$ cat config.mk
export PLATFORM = asap7
export DESIGN_NAME = mem_port_arbiter
export DESIGN_NICKNAME = d
export VERILOG_FILES = /design/src/rtl/mem_arb_pkg.sv /design/src/rtl/mem_arb_starve_ctr.sv /design/src/rtl/mem_port_arbiter.sv
export SDC_FILE = /design/constraint.sdc
export NUM_CORES = 1
export LEC_CHECK = 0
export BUFFER_PORTS_ARGS = -buffer_cell BUFx3_ASAP7_75t_R
export CAP_MARGIN = 40
export CORE_MARGIN = 1.2
export CORE_UTILIZATION = 30
export CORNER = BC
export CTS_CLUSTER_SIZE = 30
export DETAILED_ROUTE_END_ITERATION = 7
export PLACE_DENSITY_LB_ADDON = 0.2
export SETUP_SLACK_MARGIN = 2.0
export SLEW_MARGIN = 20
export SYNTH_ARGS = -nofsm -noshare
export SYNTH_HDL_FRONTEND = slang
export SYNTH_SLANG_ARGS = --single-unit
$ cat constraint.sdc
# times in ps, capacitances in fF
create_clock -name i_clk -period 190 [get_ports i_clk]
set_input_delay 38 -clock i_clk [delete_from_list [all_inputs] [get_ports i_clk]]
set_output_delay 38 -clock i_clk [all_outputs]
set_load 1 [all_outputs]
$ cat src/rtl/mem_arb_pkg.sv
// Shared types for the memory port arbiter: FSM states, transaction owner
// and the byte-enable width helper.
package mem_arb_pkg;

  typedef enum logic [1:0] {
    IDLE  = 2'd0,
    ISSUE = 2'd1,
    RESP  = 2'd2
  } arb_state_t;

  typedef enum logic {
    FETCH = 1'b0,
    DATA  = 1'b1
  } arb_owner_t;

  // One enable bit per byte of the data word.
  function automatic int BE_WIDTH(input int data_width);
    return data_width / 8;
  endfunction

endpackage

$ cat src/rtl/mem_arb_starve_ctr.sv
// Fetch starvation guard: counts data grants made while fetch is waiting and
// flags when fetch must win the next tie. Only instantiated when
// MEM_ARB_STARVE_GUARD_EN is defined.
module mem_arb_starve_ctr #(
  parameter int STARVE_LIMIT = 4
) (
  input  logic i_clk,
  input  logic i_reset_n,
  input  logic i_data_grant,   // data grant made while fetch request is pending
  input  logic i_fetch_grant,  // fetch grant made this cycle
  output logic o_fetch_first
);

  localparam int CW = $clog2(STARVE_LIMIT + 1);

  logic [CW-1:0] count;

  // Saturating count of data grants that overtook a waiting fetch.
  always_ff @(posedge i_clk or negedge i_reset_n) begin
    if (!i_reset_n) begin
      count <= '0;
    end else if (i_fetch_grant) begin
      count <= '0;
    end else if (i_data_grant && (count != CW'(STARVE_LIMIT))) begin
      count <= count + CW'(1);
    end
  end

  assign o_fetch_first = (count == CW'(STARVE_LIMIT));

endmodule

$ cat src/rtl/mem_port_arbiter.sv
// Shares one single-ported memory between the instruction-fetch port and the
// load/store port. One transaction at a time: capture in IDLE, hold the
// memory request in ISSUE until accepted, wait for read data in RESP.
// Data port wins ties; defining MEM_ARB_STARVE_GUARD_EN lets fetch win a tie
// after STARVE_LIMIT consecutive data grants that overtook it.
module mem_port_arbiter
  import mem_arb_pkg::*;
#(
  parameter int DATA_WIDTH   = 32,
  parameter int ADDR_WIDTH   = 32,
  parameter int STARVE_LIMIT = 4
) (
  input  logic                            i_clk,
  input  logic                            i_reset_n,
  // instruction-fetch port (read only)
  input  logic                            i_if_req,
  input  logic [ADDR_WIDTH-1:0]           i_if_addr,
  output logic                            o_if_gnt,
  output logic                            o_if_rvalid,
  output logic [DATA_WIDTH-1:0]           o_if_rdata,
  // data port (load/store)
  input  logic                            i_dm_req,
  input  logic                            i_dm_we,
  input  logic [ADDR_WIDTH-1:0]           i_dm_addr,
  input  logic [DATA_WIDTH-1:0]           i_dm_wdata,
  input  logic [BE_WIDTH(DATA_WIDTH)-1:0] i_dm_be,
  output logic                            o_dm_gnt,
  output logic                            o_dm_rvalid,
  output logic [DATA_WIDTH-1:0]           o_dm_rdata,
  // backing memory
  output logic                            o_mem_req,
  output logic                            o_mem_we,
  output logic [ADDR_WIDTH-1:0]           o_mem_addr,
  output logic [DATA_WIDTH-1:0]           o_mem_wdata,
  output logic [BE_WIDTH(DATA_WIDTH)-1:0] o_mem_be,
  input  logic                            i_mem_ready,
  input  logic                            i_mem_rvalid,
  input  logic [DATA_WIDTH-1:0]           i_mem_rdata,
  // pipeline freeze
  output logic                            o_stall_if,
  output logic                            o_stall_mem
);

  localparam int BEW = BE_WIDTH(DATA_WIDTH);

  arb_state_t            state;
  arb_owner_t            owner;
  logic                  cap_we;
  logic [ADDR_WIDTH-1:0] cap_addr;
  logic [DATA_WIDTH-1:0] cap_wdata;
  logic [BEW-1:0]        cap_be;

  logic grant_fetch;
  logic grant_data;
  logic fetch_first;
  logic store_done;
  logic read_done;

`ifdef MEM_ARB_STARVE_GUARD_EN
  mem_arb_starve_ctr #(
    .STARVE_LIMIT (STARVE_LIMIT)
  ) u_starve_ctr (
    .i_clk         (i_clk),
    .i_reset_n     (i_reset_n),
    .i_data_grant  (grant_data & i_if_req),
    .i_fetch_grant (grant_fetch),
    .o_fetch_first (fetch_first)
  );
`else
  // Strict data priority: fetch never wins a tie.
  assign fetch_first = 1'b0;
`endif

  // Pick the winner among pending requests; grants only exist in IDLE.
  always_comb begin
    // NOTE: every signal gets a default first so no path leaves it unassigned and infers a latch.
    grant_fetch = 1'b0;
    grant_data  = 1'b0;
    if ((state == IDLE) && i_reset_n) begin
      if (i_dm_req && !(i_if_req && fetch_first)) begin
        grant_data = 1'b1;
      end else if (i_if_req) begin
        grant_fetch = 1'b1;
      end
    end
  end

  // Transaction FSM plus capture of the winning request's fields.
  always_ff @(posedge i_clk or negedge i_reset_n) begin
    // NOTE: sequential state uses non-blocking assignments so every register samples pre-edge values.
    if (!i_reset_n) begin
      state     <= IDLE;
      owner     <= FETCH;
      cap_we    <= 1'b0;
      cap_addr  <= '0;
      cap_wdata <= '0;
      cap_be    <= '0;
    end else begin
      unique case (state)
        IDLE: begin
          if (grant_data) begin
            owner     <= DATA;
            cap_we    <= i_dm_we;
            cap_addr  <= i_dm_addr;
            cap_wdata <= i_dm_wdata;
            cap_be    <= i_dm_be;
            state     <= ISSUE;
          end else if (grant_fetch) begin
            owner     <= FETCH;
            cap_we    <= 1'b0;
            cap_addr  <= i_if_addr;
            cap_wdata <= '0;
            cap_be    <= '0;
            state     <= ISSUE;
          end
        end
        ISSUE: begin
          if (i_mem_ready) begin
            state <= cap_we ? IDLE : RESP;
          end
        end
        RESP: begin
          if (i_mem_rvalid) begin
            state <= IDLE;
          end
        end
        default: state <= IDLE;
      endcase
    end
  end

  // Stores finish on acceptance; reads finish on returned data in RESP only,
  // so stray memory responses in IDLE/ISSUE never reach a port.
  assign store_done = (state == ISSUE) && i_mem_ready && cap_we;
  assign read_done  = (state == RESP) && i_mem_rvalid;

  assign o_if_gnt    = grant_fetch;
  assign o_dm_gnt    = grant_data;

  assign o_if_rvalid = read_done && (owner == FETCH);
  assign o_dm_rvalid = store_done || (read_done && (owner == DATA));
  assign o_if_rdata  = (read_done && (owner == FETCH)) ? i_mem_rdata : '0;
  assign o_dm_rdata  = (read_done && (owner == DATA))  ? i_mem_rdata : '0;

  assign o_mem_req   = (state == ISSUE);
  assign o_mem_we    = cap_we;
  assign o_mem_addr  = cap_addr;
  assign o_mem_wdata = cap_wdata;
  assign o_mem_be    = cap_be;

  // Stalls follow the held requests, forced low while in reset.
  assign o_stall_if  = i_reset_n && i_if_req && !o_if_rvalid;
  assign o_stall_mem = i_reset_n && i_dm_req && !o_dm_rvalid;

endmodule

==> impl_metrics.csv, run 1 <==
group,metric,value,unit
outcome,status,"finished, violations left",
outcome,violations,"negative setup slack",
worst_hold_path,hp-class,"in2reg",
power_and_ir_drop,clkPwrFrac,14.2,%
setup_path,slowest_stage,"DFFASRHQNx1",
global_routing,m2_usage,17.2,%
cts,cts_buffer_depth,2,
cts,cts_tree,"done",
floorplanning,die_w,15.4,µm
timing,post-route-min-period,227,ps
synthesis,ys_seq_area_share,54.1,%
synthesis,syn_avg_cell_area,0.155,µm²
setup_path,cp.arrival,189,ps
synthesis,synth_top_cell_area_share,54.1,%
setup_path,cp_data_required_time,152,ps
setup_path,path_max_fanout,9,
global_routing,grtUsagem3,15.4,%
power_and_ir_drop,p_sw_share,30.7,%
synthesis,synth_most_common_cell,"INVx1",
cells_and_area,fin_nets,888,
cts,insertion_delay,47,ps
job,drv_cap,0,
drt,ant_nets,0,
cells_and_area,design_area,89.5,µm²
global_routing,grt-ovfl-total,0,
setup_path,cp-end-kind,"primary output",
floorplanning,ioPinCount,279,
synthesis,netlist_area,50.5,µm²
global_routing,grt.busiest_layer,"M2",
timing,setup_tns,-3456,ps
drt,firstDrtPassIters,4,
synthesis,synth.top_cells.by_count,"INVx1, DFFASRHQNx1, AND2x2",
floorplanning,num_rows,47,
setup_path,worstPathCellList,"BUFx3, AND4x2, BUFx4f, AND2x2, BUFx3",
power_and_ir_drop,combPwrFrac,52.3,%
global_routing,use_m4,5.14,%
synthesis,synthTopCellsByArea,"DFFASRHQNx1, AND2x2, OA222x2",
timing,setup_violations,141,
synthesis,synth-warning-count,1,
drt,wl_per_cell,2.13,µm
cts,cts-htree-levels,3,
drt,drtIter0Drc,157,
synthesis,synth_cell_types,19,
placed_design,dp_slack,4.93,ps
timing,rsz0062_at_grt,"true",
drt,via_per_inst,6.06,
power_and_ir_drop,p_sw,919,µW
synthesis,synth.ff_latch_count,72,
power_and_ir_drop,seqPwrFrac,33.5,%
timing,finalHoldViolations,0,
timing,post-route-period-util,119,%
cells_and_area,final_layout_size_suffix_gt1_share,64.5,%
cts,cts_root_buf,"BUFx4",
floorplanning,start_util,30.8,%
placed_design,dp_hpwl,1.35,mm
drt,routed_wl,1.81,mm
global_routing,track_usage,8.57,%
placed_design,place_area,80.8,µm²
floorplanning,die_area,236,µm²
power_and_ir_drop,power_density,33400,nW/µm²
timing,slew_viol_final,0,
global_routing,grt_pass1_vias,4809,
power_and_ir_drop,peakVddDrop,7.87,mV
placed_design,place_congestion,0.548,
synthesis,netlist.top_cell.by_area,"DFFASRHQNx1",
setup_path,cp_common_cell,"BUFx3",
cells_and_area,diodes,0,
setup_path,critical-path-top-delay-family,"simple AND/OR/NAND/NOR gates",
timing,fmax,4.41,GHz
power_and_ir_drop,leakage,0.0523,µW
cts,cts_buffers,9,
timing,whs,3.43,ps
synthesis,synthFlopType,"DFFASRHQNx1",
global_routing,grt_max_degree,43,
setup_path,slowest_delay,44,ps
setup_path,crit_buf_inv,3,
placed_design,io_buffers,278,
setup_path,start_kind,"flip-flop",
synthesis,syn_inst,326,
setup_path,criticalPathCategory,"reg2out",
timing,slew_headroom,79.0,%
cts,clkTransAtPathRegs,17,ps
global_routing,grt_pass1_wl,2.50,mm
timing,finClkSkew,2.41,ps
power_and_ir_drop,p_int,2070,µW
floorplanning,core-area,164,µm²
cells_and_area,area_delta_synth_final,77.4,%
synthesis,async_flop_share,100,%
timing,setup_slack,-36.9,ps
drt,drc,0,
timing,worst_pin_slew,67.1,ps
floorplanning,die_h,15.4,µm
cts,cts_sinks,72,
drt,dr_total_vias,5132,
[final timing paths]
kind,cells after the start,slack [ps],to,from
max,5,-37,o_dm_rdata[26],state[0]$_DFFE_PN0P_
min,2,3,o_mem_addr[8]$_DFFE_PN0P_,i_dm_addr[8]
max reg2reg,9,-26,o_mem_addr[16]$_DFFE_PN0P_,state[1]$_DFFE_PN0P_
min reg2reg,1,45,state[1]$_DFFE_PN0P_,o_mem_we$_DFFE_PN0P_
max in group asynchronous,5,83,o_mem_addr[9]$_DFFE_PN0P_,i_reset_n
min in group asynchronous,3,12,o_mem_we$_DFFE_PN0P_,i_reset_n
[logic make-up (layout without fill, tap and decap cells)]
| kind of cell | after synthesis | count (layout) | share of synthesized area, % |
|---|---|---|---|
| AOI/OAI and AO/OA | 76 | 76 | 21.2 |
| buffers and inverters | 103 | 458 | 11.1 |
| DFF | 72 | 72 | 54.1 |
| other | 1 | 72 | 0.0867 |
| and+or+nand+nor | 74 | 75 | 13.6 |
[placed cells by master (no fill, tap or decap), types with 2 or more instances in the layout]
cell,count
BUFx12f,3
AO32x1,38
TIEHIx1,72
BUFx3,302
OA222x2,32
BUFx6f,17
BUFx4f,2
NAND2x1,2
BUFx2,41
DFFASRHQNx1,72
BUFx4,9
BUFx12,2
AND2x2,65
INVx1,76
INVx4,2
AO21x1,3
NAND3x2,2
AND4x2,2
[area by class of cell]
| cell class | count | area, µm² |
|---|---|---|
| well taps | 94 | 2.74 |
| clock buffers | 12 | 1.56 |
| multi-input cells | 151 | 17.9 |
| fillers | 848 | 74.2 |
| flip-flops and latches | 72 | 27.3 |
| repair buffers | 366 | 33.2 |
| tie cells | 72 | 3.15 |
| clock inverters | 3 | 0.262 |
| inverters | 77 | 3.41 |
[power by group through the flow]
stage,clock (µW),sequential (µW),combinational [µW]
after global placement,0,1020,1360
after floorplan,0,1020,734
after global routing,449,1010,1640
final,426,1000,1560
after CTS,429,1000,1460
after detailed placement,0,1020,1380
[metal layers]
metal | routed length [µm] | share of wire [%]
M4 | 280 | 15
M2 | 620 | 34
M3 | 779 | 43
M5 | 127 | 7.0
M7 | 0 | 0
M6 | 0 | 0
[through the flow]
step,total power (µW),utilization [%],std cells
2_1_floorplan,1750,-,397
3_3_place_gp,2390,49.2,763
3_5_place_dp,2400,49.4,764
4_1_cts,2890,51.6,791
5_1_grt,3100,54.7,847
6_report,2990,54.7,847
[worst register-to-register path, delay by kind of cell (launching register included)]
kind / cells / stage delay, ps
buffers and inverters: 6 / 90
AOI/OAI and AO/OA: 2 / 50
DFF: 1 / 44
and+or+nand+nor: 1 / 20
[sequential cells by signal (all words and copies together), names as in the netlist]
name	count
owner	1
o_mem_we	1
o_mem_be	4
o_mem_addr	32
o_mem_wdata	32
state	2
[what timing repair did]
action                     CTS  global route
pin swaps                   62            21
setup buffers                8            11
resized for setup           20            25
setup endpoints to repair   71           140
hold endpoints to repair     3            38
hold buffers                 1            38
cloned                       3            10
(Power assumes the default switching activity.)
==> run 2: changes to the inputs <==
Settings changed: CTS_BUF_LIST set to BUFx16f_ASAP7_75t_R.
==> impl_metrics.csv, run 2 (synthesized netlist as in run 1, its figures left out) <==
group,metric,value,unit
floorplanning,num_rows,47,
drt,drc,0,
floorplanning,core-area,164,µm²
global_routing,grt-ovfl-total,0,
drt,via_per_inst,6.13,
cts,cts_tree,"done",
power_and_ir_drop,clkPwrFrac,21.6,%
drt,routed_wl,1.78,mm
setup_path,cp_data_required_time,152,ps
cts,cts-htree-levels,3,
placed_design,dp_hpwl,1.35,mm
floorplanning,die_w,15.4,µm
cells_and_area,final_layout_size_suffix_gt1_share,62.4,%
floorplanning,die_area,236,µm²
global_routing,grt_pass1_wl,2.54,mm
floorplanning,ioPinCount,279,
cts,clkTransAtPathRegs,9,ps
drt,drtIter0Drc,130,
placed_design,place_area,80.8,µm²
cells_and_area,area_delta_synth_final,78.7,%
drt,wl_per_cell,2.21,µm
setup_path,worstRegToRegCells,8,
global_routing,grt_pass1_vias,4845,
cts,cts_buffer_depth,2,
power_and_ir_drop,seqPwrFrac,31.0,%
timing,post-route-period-util,114,%
cts,cts_sinks,72,
worst_hold_path,hp-class,"in2reg",
power_and_ir_drop,p_int,2290,µW
timing,post-route-min-period,217,ps
floorplanning,die_h,15.4,µm
power_and_ir_drop,total_power,3250,µW
cts,cts_root_buf,"BUFx16f",
cells_and_area,layout_commonest_cell,"BUFx3",
worst_hold_path,hold_path_depth,2,
cts,insertion_delay,36,ps
power_and_ir_drop,power_density,36000,nW/µm²
power_and_ir_drop,p_sw_share,29.5,%
timing,finalHoldViolations,0,
power_and_ir_drop,p_sw,959,µW
outcome,status,"finished, violations left",
timing,slew_viol_final,0,
cells_and_area,diodes,0,
timing,setup_tns,-1921,ps
setup_path,cp-end-kind,"primary output",
setup_path,start_kind,"flip-flop",
floorplanning,start_util,30.8,%
cts,cts_buffers,9,
power_and_ir_drop,peakVddDrop,8.13,mV
timing,worst_pin_slew,67.0,ps
job,drv_cap,0,
placed_design,io_buffers,278,
outcome,violations,"negative setup slack",
timing,fmax,4.60,GHz
drt,ant_nets,0,
cells_and_area,fin_nets,846,
cts,holdBufCountCts,0,
power_and_ir_drop,combPwrFrac,47.4,%
setup_path,path_max_fanout,25,
timing,finClkSkew,2.64,ps
power_and_ir_drop,leakage,0.0556,µW
timing,slew_headroom,79.1,%
timing,whs,12.1,ps
drt,firstDrtPassIters,4,
drt,dr_total_vias,4936,
setup_path,criticalPathCategory,"reg2out",
cells_and_area,final_cell_mix,"BUFx3, INVx1, DFFASRHQNx1, TIEHIx1, AND2x2",
timing,setup_slack,-27.3,ps
timing,setup_violations,134,
global_routing,grt_max_degree,43,
cells_and_area,design_area,90.2,µm²
timing,rsz0062_at_grt,"true",
placed_design,place_congestion,0.548,
setup_path,cp.arrival,179,ps
global_routing,track_usage,8.68,%
[run 2: cell types whose count changed in the layout (fill, tap and decap cells not counted), moves of 2 or more]
cell	previous run	this run
BUFx12	2	0
INVx2	0	4
BUFx6f	17	37
BUFx16f	1	10
AND2x4	0	20
AND2x2	65	45
BUFx4	9	0
BUFx3	302	280
BUFx2	41	1
[run 2: critical path, stage by stage, from the launching register on]
cell and delay, ps:
DFFASRHQNx1 41, BUFx3 16, AND4x2 29, BUFx6f 20, AND2x2 19, BUFx3 12
[run 2: path summary, 6_finish.rpt]
path / slack, ps / to / from
max: -27 / o_dm_rdata[5] / state[0]$_DFFE_PN0P_
min: 12 / o_mem_be[1]$_DFFE_PN0P_ / i_dm_be[1]
max reg2reg: -7 / o_mem_wdata[5]$_DFFE_PN0P_ / state[1]$_DFFE_PN0P_
min reg2reg: 44 / state[1]$_DFFE_PN0P_ / o_mem_we$_DFFE_PN0P_
max in group asynchronous: 82 / o_mem_addr[23]$_DFFE_PN0P_ / i_reset_n
min in group asynchronous: 15 / owner$_DFFE_PN0P_ / i_reset_n
[run 2: metal layers]
metal	vias up	wire length [µm]	global-route usage, %
M7	-	0	0
M5	0	141	4.74
M6	0	0	0
M1	1823	-	-
M2	2571	608	17.6
M3	412	745	15.5
M4	130	282	5.26
[run 2: power groups by stage]
| stage | registers, µW | logic (µW) | clock network, µW |
|---|---|---|---|
| final | 1010 | 1540 | 701 |
| after global routing | 1020 | 1610 | 728 |
| after CTS | 1010 | 1490 | 708 |
| after detailed placement | 1020 | 1380 | 0 |
| after global placement | 1020 | 1360 | 0 |
| after floorplan | 1020 | 734 | 0 |
[run 2: metrics by stage]
step | instances | worst slack (ps) | utilization (%)
CTS | 796 | -26.5 | 53.5
floorplan | 397 | 16.2 | -
global route | 805 | -34.0 | 55.1
finish | 805 | -27.3 | 55.1
global placement | 763 | 6.02 | 49.2
detailed placement | 764 | 4.93 | 49.4
[run 2: repair_timing]
item / 4_1_cts / 5_1_grt
resized for setup: 40 / 39
hold endpoints to repair: 0 / 0
pin swaps: 44 / 36
setup buffers: 12 / 3
gates cloned: 5 / 6
setup endpoints to repair: 70 / 140
[run 2: final cells by class]
type                    instances  area, µm²
clock buffers                   9       2.89
clock inverters                 6      0.437
fillers                       865       73.6
inverters                      77       3.43
multi-input cells             151       18.9
flip-flops and latches         72       27.3
well taps                      94       2.74
tie cells                      72       3.15
repair buffers                324       31.3
==> run 3: changes to the inputs <==
Settings changed: CTS_CLUSTER_SIZE 30 to unset, SKIP_CTS_REPAIR_TIMING set to 1.
==> impl_metrics.csv, run 3 (synthesized netlist as in run 1, its figures left out) <==
group,metric,value,unit
outcome,status,"finished, violations left",
outcome,violations,"negative setup slack",
cts,insertion_delay,36,ps
cells_and_area,final_layout_size_suffix_gt1_share,61.5,%
timing,post-route-min-period,217,ps
cells_and_area,final_cell_mix,"BUFx3, INVx1, DFFASRHQNx1, TIEHIx1, AND2x2",
floorplanning,start_util,30.8,%
setup_path,cp.arrival,179,ps
power_and_ir_drop,leakage,0.0497,µW
setup_path,r2r_start,"state[1]$_DFFE_PN0P_",
drt,ant_nets,0,
placed_design,dp_hpwl,1.35,mm
drt,wl_per_cell,2.10,µm
timing,slew_headroom,77.8,%
timing,finalHoldViolations,0,
drt,via_per_inst,6.07,
global_routing,grt_pass1_wl,2.40,mm
worst_hold_path,hp-start,"i_dm_be[1]",
placed_design,io_buffers,278,
timing,worst_pin_slew,71.1,ps
global_routing,grt.busiest_layer,"M2",
floorplanning,die_area,236,µm²
drt,drc,0,
cells_and_area,diodes,0,
floorplanning,core-area,164,µm²
drt,firstDrtPassIters,4,
cells_and_area,area_delta_synth_final,70.0,%
cts,cts_buffers,9,
global_routing,use_m4,5.26,%
cells_and_area,fin_nets,832,
timing,slew_viol_final,0,
power_and_ir_drop,peakVddDrop,8.12,mV
cells_and_area,instances_no_fill,791,
timing,rsz0062_at_grt,"true",
floorplanning,ioPinCount,279,
placed_design,place_congestion,0.548,
setup_path,start_kind,"flip-flop",
drt,drtIter0Drc,143,
timing,setup_violations,70,
timing,finClkSkew,3.04,ps
placed_design,dp.cells,764,
global_routing,grt_pass1_vias,4694,
cells_and_area,layout_commonest_cell,"BUFx3",
global_routing,grtUsagem3,14.5,%
placed_design,dp_slack,4.93,ps
cells_and_area,fillerInstances,862,
cts,cts_sinks,72,
power_and_ir_drop,power_density,36400,nW/µm²
floorplanning,die_w,15.4,µm
drt,dr_total_vias,4802,
global_routing,grt-ovfl-total,0,
cells_and_area,final_util,52.4,%
drt,routed_wl,1.66,mm
setup_path,criticalPathCategory,"reg2out",
setup_path,slowest_stage,"DFFASRHQNx1",
setup_path,slowest_delay,43,ps
setup_path,worstPathCellList,"BUFx3, AND4x2, BUFx4f, AND2x2, BUFx3",
global_routing,track_usage,8.15,%
floorplanning,die_h,15.4,µm
timing,setup_slack,-27.0,ps
setup_path,path_max_fanout,12,
floorplanning,num_rows,47,
cts,cts-htree-levels,3,
worst_hold_path,hp-class,"in2reg",
cts,clkTransAtPathRegs,9,ps
cts,cts_root_buf,"BUFx16f",
setup_path,startpoint,"state[0]$_DFFE_PN0P_",
setup_path,cp_data_required_time,152,ps
job,drv_cap,0,
setup_path,cp-end-kind,"primary output",
cts,cts_buffer_depth,2,
timing,post-route-period-util,114,%
timing,setup_tns,-1703,ps
global_routing,m2_usage,16.2,%
setup_path,cp_common_cell,"BUFx3",
global_routing,grt_max_degree,43,
cts,cts_tree,"done",
timing,fmax,4.61,GHz
run 3: final cells by class:
class / count / area [µm²] / share of cell area, %
timing repair buffer: 310 / 28.0 / 32.7
sequential: 72 / 27.3 / 31.8
multi-input combinational: 151 / 17.8 / 20.8
inverter: 77 / 3.41 / 3.98
tie: 72 / 3.15 / 3.67
clock buffer: 9 / 2.89 / 3.37
tap: 94 / 2.74 / 3.20
clock inverter: 6 / 0.437 / 0.510
run 3: through the flow:
step | hold slack [ps] | area, µm² | power, µW
floorplan | 21.1 | 53.6 | 1750
global placement | 45.5 | 80.5 | 2390
global route | 8.65 | 85.8 | 3230
finish | 10.9 | 85.8 | 3120
CTS | 11.9 | 84.2 | 3100
detailed placement | 45.6 | 80.8 | 2400
run 3: where the power goes:
group / switching [µW] / total [µW] / internal (µW)
clock network: 256 / 699 / 443
registers: 77.7 / 1010 / 931
logic: 586 / 1410 / 824
run 3: per-layer routing:
layer  share of wire, %  vias to the layer above  wire length [µm]
M1                    -                     1796                 -
M5                  8.1                        0               134
M4                   16                      125               273
M6                    0                        0                 0
M2                   34                     2471               558
M7                    0                        -                 0
M3                   42                      410               696
run 3: worst paths after layout:
path | endpoint | depth (start not counted) | slack, ps
hold / removal | o_mem_be[1]$_DFFE_PN0P_ | 2 | 11
min in group asynchronous | owner$_DFFE_PN0P_ | 2 | 15
max in group asynchronous | o_mem_addr[23]$_DFFE_PN0P_ | 4 | 82
setup reg to reg | o_mem_addr[21]$_DFFE_PN0P_ | 7 | 8
setup / recovery | o_dm_rdata[14] | 5 | -27
hold reg to reg | state[1]$_DFFE_PN0P_ | 1 | 43
run 3: critical path: cells and delay by family, from the launching register on:
family | cells | cell delay [ps]
and+or+nand+nor | 2 | 49
buffers and inverters | 3 | 50
DFF | 1 | 43
